### src/rtl/arpeggiator_if.sv
// Key-input, pattern-control and voice-output bundle for the arpeggiator.
// The master side supplies keys and settings; the slave side is the arpeggiator.
interface arpeggiator_if #(
    parameter int unsigned NUM_SLOTS  = 4,
    parameter int unsigned RATE_WIDTH = 16
);
    logic [6:0]                     key_note;
    logic                           key_on;
    logic                           key_off;
    logic [1:0]                     mode;
    logic [RATE_WIDTH-1:0]          step_period;
    logic [RATE_WIDTH-1:0]          gate_length;
    logic [6:0]                     note;
    logic                           gate;
    logic [$clog2(NUM_SLOTS+1)-1:0] held_count;
    logic                           full;

    modport master (
        output key_note, key_on, key_off, mode, step_period, gate_length,
        input  note, gate, held_count, full
    );

    modport slave (
        input  key_note, key_on, key_off, mode, step_period, gate_length,
        output note, gate, held_count, full
    );
endinterface

### src/rtl/arpeggiator.sv
// Arpeggiator: sorted held-key table stepped through up/down/up-down/two-octave patterns.
// Define ARP_LATCH_EN to add i_latch, which holds released keys until latch drops.
module arpeggiator #(
    parameter int unsigned NUM_SLOTS  = 4,
    parameter int unsigned RATE_WIDTH = 16
) (
    input  logic         sample_clock,
    input  logic         rst,
`ifdef ARP_LATCH_EN
    input  logic         i_latch,
`endif
    arpeggiator_if.slave arp
);
    localparam int unsigned CountWidth = $clog2(NUM_SLOTS + 1);
    localparam int unsigned IdxWidth   = $clog2(NUM_SLOTS);

    typedef enum logic {StIdle, StRun} state_e;

    logic [6:0]            r_table [NUM_SLOTS];
    logic [CountWidth-1:0] r_count;
    state_e                r_state;
    logic [RATE_WIDTH-1:0] r_counter;
    logic [IdxWidth-1:0]   r_idx;
    logic                  r_oct, r_dir;
    logic [1:0]            r_prev_mode;
    logic [6:0]            r_note;
    logic                  r_gate;

    logic [6:0]            w_table_next [NUM_SLOTS];
    logic [CountWidth-1:0] w_count_next;
    state_e                w_state_next;
    logic [RATE_WIDTH-1:0] w_counter_next;
    logic [IdxWidth-1:0]   w_idx_next;
    logic                  w_oct_next, w_dir_next, w_updn_dir;
    logic [1:0]            w_prev_mode_next;
    logic [6:0]            w_note_next, w_sel;
    logic                  w_gate_next;
    logic [31:0]           w_n, w_ins, w_hit_idx, w_p, w_g, w_cnt, w_idx, w_nxt, w_sum;
    logic                  w_hit, w_full, w_do_off, w_clear;

    assign w_n    = 32'(r_count);
    assign w_full = (r_count == CountWidth'(NUM_SLOTS));
    assign w_p    = (arp.step_period == '0) ? 32'd1 : 32'(arp.step_period);
    assign w_g    = (arp.gate_length == '0) ? 32'd1 : 32'(arp.gate_length);
    assign w_cnt  = 32'(r_counter);
    assign w_idx  = 32'(r_idx);

`ifdef ARP_LATCH_EN
    logic r_latch;
    assign w_do_off = arp.key_off && !i_latch;
    assign w_clear  = r_latch && !i_latch;
    always_ff @(posedge sample_clock or posedge rst) begin
        if (rst) r_latch <= 1'b0;
        else     r_latch <= i_latch;
    end
`else
    assign w_do_off = arp.key_off;
    assign w_clear  = 1'b0;
`endif

    // Insert position is the number of valid entries below the key.
    always_comb begin
        w_ins     = '0;
        w_hit     = 1'b0;
        w_hit_idx = '0;
        for (int i = 0; i < NUM_SLOTS; i++) begin
            if (32'(i) < w_n) begin
                if (r_table[i] < arp.key_note) w_ins = w_ins + 32'd1;
                if (r_table[i] == arp.key_note) begin
                    w_hit     = 1'b1;
                    w_hit_idx = 32'(i);
                end
            end
        end
    end

    always_comb begin
        w_table_next = r_table;
        w_count_next = r_count;
        if (w_clear) begin
            w_count_next = '0;
        end else if (w_do_off) begin
            if (w_hit) begin
                for (int i = 0; i < NUM_SLOTS - 1; i++) begin
                    if (32'(i) >= w_hit_idx) w_table_next[i] = r_table[i+1];
                end
                w_table_next[NUM_SLOTS-1] = '0;
                w_count_next = r_count - CountWidth'(1);
            end
        end else if (arp.key_on && !w_hit && !w_full) begin
            if (w_ins == 32'd0) w_table_next[0] = arp.key_note;
            for (int i = 1; i < NUM_SLOTS; i++) begin
                if (32'(i) == w_ins)     w_table_next[i] = arp.key_note;
                else if (32'(i) > w_ins) w_table_next[i] = r_table[i-1];
            end
            w_count_next = r_count + CountWidth'(1);
        end
    end

    always_comb begin
        w_state_next     = r_state;
        w_counter_next   = r_counter;
        w_idx_next       = r_idx;
        w_oct_next       = r_oct;
        w_dir_next       = r_dir;
        w_prev_mode_next = r_prev_mode;
        w_note_next      = r_note;
        w_gate_next      = r_gate;
        w_updn_dir       = 1'b0;
        w_nxt            = '0;
        w_sel            = '0;
        w_sum            = '0;
        if (r_count == '0) begin
            w_state_next   = StIdle;
            w_counter_next = '0;
            w_idx_next     = '0;
            w_oct_next     = 1'b0;
            w_dir_next     = 1'b0;
            w_gate_next    = 1'b0;
        end else begin
            w_counter_next = (w_cnt + 32'd1 >= w_p) ? '0 : RATE_WIDTH'(w_cnt + 32'd1);
            if (r_counter == '0) begin
                w_oct_next = 1'b0;
                if (r_state == StIdle) begin
                    w_nxt      = (arp.mode == 2'd1) ? w_n - 32'd1 : 32'd0;
                    w_dir_next = 1'b0;
                end else begin
                    case (arp.mode)
                        2'd0: w_nxt = (w_idx + 32'd1 >= w_n) ? 32'd0 : w_idx + 32'd1;
                        2'd1: w_nxt = (w_idx == 32'd0 || w_idx >= w_n) ? w_n - 32'd1
                                                                        : w_idx - 32'd1;
                        2'd2: begin
                            // Direction restarts ascending when up-down is newly selected.
                            w_updn_dir = (r_prev_mode == 2'd2) ? r_dir : 1'b0;
                            if (w_n == 32'd1) begin
                                w_nxt      = 32'd0;
                                w_dir_next = 1'b0;
                            end else if (!w_updn_dir) begin
                                w_dir_next = !(w_idx + 32'd1 < w_n);
                                w_nxt      = w_dir_next ? w_n - 32'd2 : w_idx + 32'd1;
                            end else if (w_idx == 32'd0) begin
                                w_nxt      = 32'd1;
                                w_dir_next = 1'b0;
                            end else begin
                                w_nxt      = (w_idx >= w_n) ? w_n - 32'd1 : w_idx - 32'd1;
                                w_dir_next = 1'b1;
                            end
                        end
                        default: begin
                            if (w_idx + 32'd1 >= w_n) begin
                                w_nxt      = 32'd0;
                                w_oct_next = !r_oct;
                            end else begin
                                w_nxt      = w_idx + 32'd1;
                                w_oct_next = r_oct;
                            end
                        end
                    endcase
                end
                for (int i = 0; i < NUM_SLOTS; i++) begin
                    if (32'(i) == w_nxt) w_sel = r_table[i];
                end
                w_sum            = 32'(w_sel) + (w_oct_next ? 32'd12 : 32'd0);
                w_note_next      = (w_sum > 32'd127) ? 7'd127 : w_sum[6:0];
                w_gate_next      = 1'b1;
                w_idx_next       = IdxWidth'(w_nxt);
                w_prev_mode_next = arp.mode;
                w_state_next     = StRun;
            end else if (w_cnt == w_g) begin
                w_gate_next = 1'b0;
            end
        end
    end

    always_ff @(posedge sample_clock or posedge rst) begin
        if (rst) begin
            r_table     <= '{default: '0};
            r_count     <= '0;
            r_state     <= StIdle;
            r_counter   <= '0;
            r_idx       <= '0;
            r_oct       <= 1'b0;
            r_dir       <= 1'b0;
            r_prev_mode <= '0;
            r_note      <= '0;
            r_gate      <= 1'b0;
        end else begin
            r_table     <= w_table_next;
            r_count     <= w_count_next;
            r_state     <= w_state_next;
            r_counter   <= w_counter_next;
            r_idx       <= w_idx_next;
            r_oct       <= w_oct_next;
            r_dir       <= w_dir_next;
            r_prev_mode <= w_prev_mode_next;
            r_note      <= w_note_next;
            r_gate      <= w_gate_next;
        end
    end

    assign arp.note       = r_note;
    assign arp.gate       = r_gate;
    assign arp.held_count = r_count;
    assign arp.full       = w_full;
endmodule
### src/flat_wrapper.sv
// flat-port wrapper written by rule: the top's interface ports become plain ports
module arpeggiator_flat 
#(
    parameter int unsigned NUM_SLOTS  = 4,
    parameter int unsigned RATE_WIDTH = 16
)
  (sample_clock, rst, arp_key_note, arp_key_on, arp_key_off, arp_mode, arp_step_period, arp_gate_length, arp_note, arp_gate, arp_held_count, arp_full);
  arpeggiator_if #(.NUM_SLOTS(NUM_SLOTS), .RATE_WIDTH(RATE_WIDTH)) arp_i ();
  input  logic sample_clock;
  input  logic rst;
  input wire logic [$bits(arp_i.key_note)-1:0] arp_key_note;
  input wire logic [$bits(arp_i.key_on)-1:0] arp_key_on;
  input wire logic [$bits(arp_i.key_off)-1:0] arp_key_off;
  input wire logic [$bits(arp_i.mode)-1:0] arp_mode;
  input wire logic [$bits(arp_i.step_period)-1:0] arp_step_period;
  input wire logic [$bits(arp_i.gate_length)-1:0] arp_gate_length;
  output wire logic [$bits(arp_i.note)-1:0] arp_note;
  output wire logic [$bits(arp_i.gate)-1:0] arp_gate;
  output wire logic [$bits(arp_i.held_count)-1:0] arp_held_count;
  output wire logic [$bits(arp_i.full)-1:0] arp_full;
  assign arp_i.key_note = arp_key_note;
  assign arp_i.key_on = arp_key_on;
  assign arp_i.key_off = arp_key_off;
  assign arp_i.mode = arp_mode;
  assign arp_i.step_period = arp_step_period;
  assign arp_i.gate_length = arp_gate_length;
  assign arp_note = arp_i.note;
  assign arp_gate = arp_i.gate;
  assign arp_held_count = arp_i.held_count;
  assign arp_full = arp_i.full;
  arpeggiator #(.NUM_SLOTS(NUM_SLOTS), .RATE_WIDTH(RATE_WIDTH)) u_core (.sample_clock(sample_clock), .rst(rst), .arp(arp_i));
endmodule
### config.mk
export PLATFORM = ihp-sg13g2
export DESIGN_NAME = arpeggiator_flat
export DESIGN_NICKNAME = d
export VERILOG_FILES = /design/src/rtl/arpeggiator_if.sv /design/src/rtl/arpeggiator.sv /design/src/flat_wrapper.sv
export SDC_FILE = /design/constraint.sdc
export NUM_CORES = 1
export LEC_CHECK = 0
export BUFFER_PORTS_ARGS = -buffer_cell sg13g2_buf_2
export CAP_MARGIN = 20
export CORE_UTILIZATION = 35
export DETAILED_ROUTE_END_ITERATION = 10
export PLACE_DENSITY = 0.62
export RECOVER_POWER = 50
export SLEW_MARGIN = 5
export SYNTH_ARGS = -nofsm -noshare
export SYNTH_HDL_FRONTEND = slang
export SYNTH_SLANG_ARGS = --single-unit
### constraint.sdc
create_clock -name sample_clock -period 5.7 [get_ports sample_clock]
set_clock_uncertainty 0.2 [all_clocks]
set_input_delay 0.57 -clock sample_clock [delete_from_list [all_inputs] [get_ports sample_clock]]
set_output_delay 0.57 -clock sample_clock [all_outputs]
set_load 0.05 [all_outputs]
# == Yosys cells after proc, flatten, opt, wreduce, memory -nomap -nowiden ==
# Index checks and enable logic that the tools add are counted.
# Widths: inputs -> output; s select.
# op_classes
n_reduce_logical,30
bitwise_logic,1
addsub,11
muxes,84
n_lt_le_gt_ge,19
eq_ne,21
# op_table
cell,n
$mux 32,23
$eq 2x32->1 const A,4
$mux 7,17
$add 32x1->32 const B,3
$logic_not 32->1,3
$mux 28,3
$eq 1x32->1 const A,2
$ge 1x32->1 const A,2
$gt 2x32->1 const A,2
$mux 16,4
$pmux 32 s2,1
$logic_not 16->1,3
$add 7x32->32,1
$eq 16x32->1,1
$ge 2x32->1 const A,1
$ge 32x3->1,1
$ge 32x32->1,1
$gt 1x32->1 const A,1
$gt 32x7->1 const B,1
$lt 32x3->1,1
$mux 1,30
$eq 7x7->1,4
$lt 7x7->1,4
$add 16x1->17 const B,1
30 further kinds,52
# totals
ff_bits,62

# == Depth between registers and ports, before layout ==
# logic_depth
depth_word,19
depth_mapped,15
mapped_depth_nobuf,10

# == Worst setup path before layout ==
# OpenSTA, ideal clock, no wires.
# synth_path
path_kind,input to register
startpoint,input port arp_key_note[0]
endpoint,register u_core.r_table[17] in the netlist's numbering
path_stages,14
setup_ns,0.122
n_path_buf,4
slack_ns,3.369
arrival_time_ns,2.009
path_cell_list,buf_4 > nand2b_1 > a21oi_1 > a221oi_1 > a221oi_1 > o21ai_1 > buf_2 > and2_1 > buf_4 > a221oi_1 > buf_4 > mux2_1 > mux2_1 > mux2_1
# synth_between
elab_chain_cells,16
word_cells_on_any_way,47
cone_classes,add/sub (3); order compare (6); eq/ne (7); mux (25); reduce/logical (6)
# synth_lines
element,line,source
"start, declared",flat_wrapper.sv:11,input wire logic [$bits(arp_i.key_note)-1:0] arp_key_note;
branches (longest 16 deep; another with $add 32x1->32),n/a,
"end signal, assigned",arpeggiator.sv:188,r_table <= w_table_next;
"end, declared",arpeggiator.sv:19,logic [6:0] r_table [NUM_SLOTS];
# Several ways; the timed one is not identified. The select of a mux whose other input is x is not followed.
# A chain may end at the register's enable or synchronous reset.

# == Worst setup path in the final report ==
# layout_path
startpoint,input port arp_key_note[2]
endpoint,register u_core.r_table[15] in the netlist's numbering
# Same word-level chain as after synthesis.

==> impl_metrics.env <==
export IMPL_syn_cell_area_sq_mm=0.0108
export IMPL_clock_tree_sinks=62
export IMPL_row_count=46
export IMPL_place_detailed_hpwl_um=17200
export IMPL_crit_path_top_delay_cell="a221oi_1"
export IMPL_vias=5293
export IMPL_critPathRequiredTime_ns=5.68
export IMPL_vdd_ir_drop_worst_mv=2.31
export IMPL_cts_root_buffer_cell="buf_8"
export IMPL_synth_seq_cells=62
export IMPL_critical_path_endpoint_type="flip-flop"
export IMPL_hold_path_class="flip-flop to flip-flop"
export IMPL_first_global_vias=5341
export IMPL_post_layout_min_period_ns=2.91
export IMPL_crit_family="compound AO/OA/AOI/OAI gates"
export IMPL_drcViolationCount=0
export IMPL_critPathMaxStageDelay_ns=0.59
export IMPL_sequentialPowerShare_pct=35.6
export IMPL_power_density_mw_per_mm2=242
export IMPL_routed_wirelength_um=21700
export IMPL_cp_data_arrival_time_ns=2.88
export IMPL_syn_num_nets=809
export IMPL_synth_comb_area_leader="simple AND/OR/NAND/NOR gates"
export IMPL_insertedDiodeCount=0
export IMPL_drt_vias_per_instance=6.65
export IMPL_number_of_tap_cells_added_at_floorplan=0
export IMPL_final_antenna_net_count=0
export IMPL_yosysUniqueCellTypes=38
export IMPL_clockPowerShare_pct=21.5
export IMPL_maximum_number_of_pins_on_one_net_before_global_route_repair=17
export IMPL_p_sw_w=0.000923
export IMPL_post_synth_xor_area_fraction_pct=7.83
export IMPL_path_buf_inv=3
export IMPL_p_comb_share_pct=42.9
export IMPL_final_hold_viols=0
export IMPL_power_static_leakage_nw=1250
export IMPL_final_period_utilization_pct=51.0
export IMPL_post_cts_resize_count=0
export IMPL_setup_tns_ns=0
export IMPL_die_area_sq_mm=0.0442
export IMPL_final_max_slew_violation_count=0
export IMPL_timing_worst_setup_path_type="input pin to flip-flop"
export IMPL_gpl_final_weighted_congestion=0.510
export IMPL_rsz0062_at_grt="false"
export IMPL_numCtsBuffers=17
export IMPL_synthesis_instances=764
export IMPL_clock_tree_from_tritoncts="built"
export IMPL_clkTransAtPathRegs_ns=0.03
export IMPL_intPower_w=0.00180
export IMPL_grt_pass1_wl_um=34100
export IMPL_routed_wire_length_per_instance_um=27.2
export IMPL_synth_seq_area_share_pct=28.2
export IMPL_fin_nets=841
export IMPL_holdBufCountCts=0
export IMPL_pre_cts_slack_ns=2.55
export IMPL_insertion_delay_ns=0.30
export IMPL_top_level_ports=57
export IMPL_floorplan_initialDensity_pct=35.4
export IMPL_grt_ovfl_total=0
export IMPL_synth_yosys_warnings=1
export IMPL_fp_coreArea_sq_mm=0.0304
export IMPL_timing_max_slew_rel_slack_pct=72.0
export IMPL_synth_avg_cell_area_sq_um=14.1
export IMPL_final_critical_path_setup_slack_ns=2.79
export IMPL_synthFlopType="dfrbpq_1"
export IMPL_swShare_pct=33.9
export IMPL_synth_simple_area_share_pct=25.6
export IMPL_post_cts_setup_inserts=0
export IMPL_area_growth_synth_to_final_pct=4.42
export IMPL_max_slew_worst_pin_slew_ns=0.702
export IMPL_crit_path_max_fanout=8
export IMPL_final_layout_size_suffix_gt1_share_pct=11.2
export IMPL_port_buffer_count=56
export IMPL_grt_total_usage_pct=6.65
export IMPL_antenna_found_initial=0
export IMPL_fin_util_pct=37.0
export IMPL_failed_checks="fanout limit"
export IMPL_drv_fanout=1
export IMPL_fp_dieH_um=210
export IMPL_timing_critical_path_from_type="input pin"
export IMPL_cts_htree_levels=4
export IMPL_max_cap_violations=0
export IMPL_path_cells="buf_2 -> buf_1 -> a221oi_1 -> a221oi_1 -> or4_1 -> a22oi_1 -> buf_1 -> xor2_1 -> a221oi_1 -> mux2_1 -> mux2_1 -> mux2_1"
export IMPL_final_setup_viol_count=0
export IMPL_max_clock_freq_mhz=344
export IMPL_final_fill_count=1994
export IMPL_ctsLongestPathBuffers=2
export IMPL_synth_compound_area_share_pct=15.6
export IMPL_synth_mux_area_fraction_pct=9.90
export IMPL_status="finished, violations left"
export IMPL_dieWidth_um=210
export IMPL_drt_first_iter_violations=320
export IMPL_first_pass_iters=4
==> registers in the layout, indices dropped and copies added, names as in the netlist <==
signal / cells
u_core.arp.gate: 1
u_core.arp.held_count: 3
u_core.arp.note: 7
u_core.r_counter: 16
u_core.r_dir: 1
u_core.r_idx: 2
u_core.r_oct: 1
u_core.r_prev_mode: 2
u_core.r_state: 1
u_core.r_table: 28
==> path summary, 6_finish.rpt <==
path	cells after the start	from	to	slack, ns
min reg2reg	2	u_core.arp.note[5]	u_core.arp.note[5]	0.08
min in group asynchronous	2	rst	u_core.r_table[23]	0.29
min	2	u_core.arp.note[5]	u_core.arp.note[5]	0.08
max in group asynchronous	5	rst	u_core.arp.note[2]	4.23
max reg2reg	11	u_core.arp.held_count[2]	u_core.r_table[15]	2.84
max	12	arp_key_note[2]	u_core.r_table[15]	2.79
==> cell usage in the layout, fill, tap and decap left out, types with 16 or more instances in the layout <==
cell,n
nand3_1,18
o21ai_1,65
mux2_1,44
buf_1,57
a22oi_1,25
a21o_1,16
inv_1,48
dfrbpq_1,62
buf_2,46
nor3_1,16
a21oi_1,40
nand2_1,45
xnor2_1,32
nor4_1,24
nand2b_1,45
buf_16,16
nor2b_1,24
xor2_1,26
nor2_1,41
==> cells by family after synthesis <==
| logic type | Yosys count |
|---|---|
| AOI/OAI and AO/OA | 163 |
| xor gates and xnor gates | 58 |
| buffers and inverters | 139 |
| DFF | 62 |
| muxes | 51 |
| and+or+nand+nor | 291 |
==> metrics by stage <==
stage	instance area, sq um	hold WS (ns)	total power [W]	instances
2_1_floorplan	10800	0.0603	0.00203	764
3_3_place_gp	10500	0.0756	0.00213	777
3_5_place_dp	10500	0.0772	0.00213	777
4_1_cts	11200	0.0852	0.00273	796
5_1_grt	11200	0.0973	0.00287	796
6_report	11200	0.0807	0.00272	796
==> synth_stat cells, drive strengths merged (25+ instances only) <==
cell type	count	area [sq um]
a21oi	42	392
a22oi	25	271
buf	90	1120
dfrbpq	62	3040
inv	49	272
mux2	44	798
nand2	45	327
nand2b	46	423
nor2	52	417
nor2b	29	281
nor4	26	305
o21ai	65	590
xnor2	32	464
xor2	26	377
==> power by group through the flow <==
| stage | clock, W | combinational [W] | sequential (W) |
|---|---|---|---|
| floorplan | 0 | 0.00110 | 0.000930 |
| global placement | 0 | 0.00116 | 0.000975 |
| detailed placement | 0 | 0.00116 | 0.000976 |
| CTS | 0.000594 | 0.00116 | 0.000971 |
| global route | 0.000613 | 0.00127 | 0.000990 |
| finish | 0.000586 | 0.00117 | 0.000968 |
==> worst register-to-register path, stage by stage, from the launching register on <==
cell      delay (ns)
dfrbpq_1        0.19
buf_1           0.16
buf_1           0.17
inv_1           0.14
nand2_1         0.26
a22oi_1         0.18
buf_1           0.20
xor2_1          0.13
a221oi_1        0.59
mux2_1          0.29
mux2_1          0.12
mux2_1          0.11
==> final cells by class <==
type | count | area (sq um) | area share (%)
Timing Repair Buffer | 103 | 831 | 7.40
Inverter | 49 | 272 | 2.42
Multi-Input combinational cell | 563 | 6330 | 56.4
Clock buffer | 17 | 749 | 6.67
Sequential cell | 62 | 3040 | 27.0
Clock inverter | 2 | 10.9 | 0.0969
==> per-layer routing <==
| metal | routed length, um | up-vias | track usage [%] | part of all wire, % |
|---|---|---|---|---|
| Metal5 | 28 | - | 0 | 0.13 |
| Metal1 | - | 2744 | - | - |
| Metal2 | 10500 | 2421 | 15.2 | 49 |
| Metal3 | 10500 | 126 | 11.6 | 48 |
| Metal4 | 606 | 2 | 0.0903 | 2.8 |
Note: power is estimated with default switching activity, not from simulation.
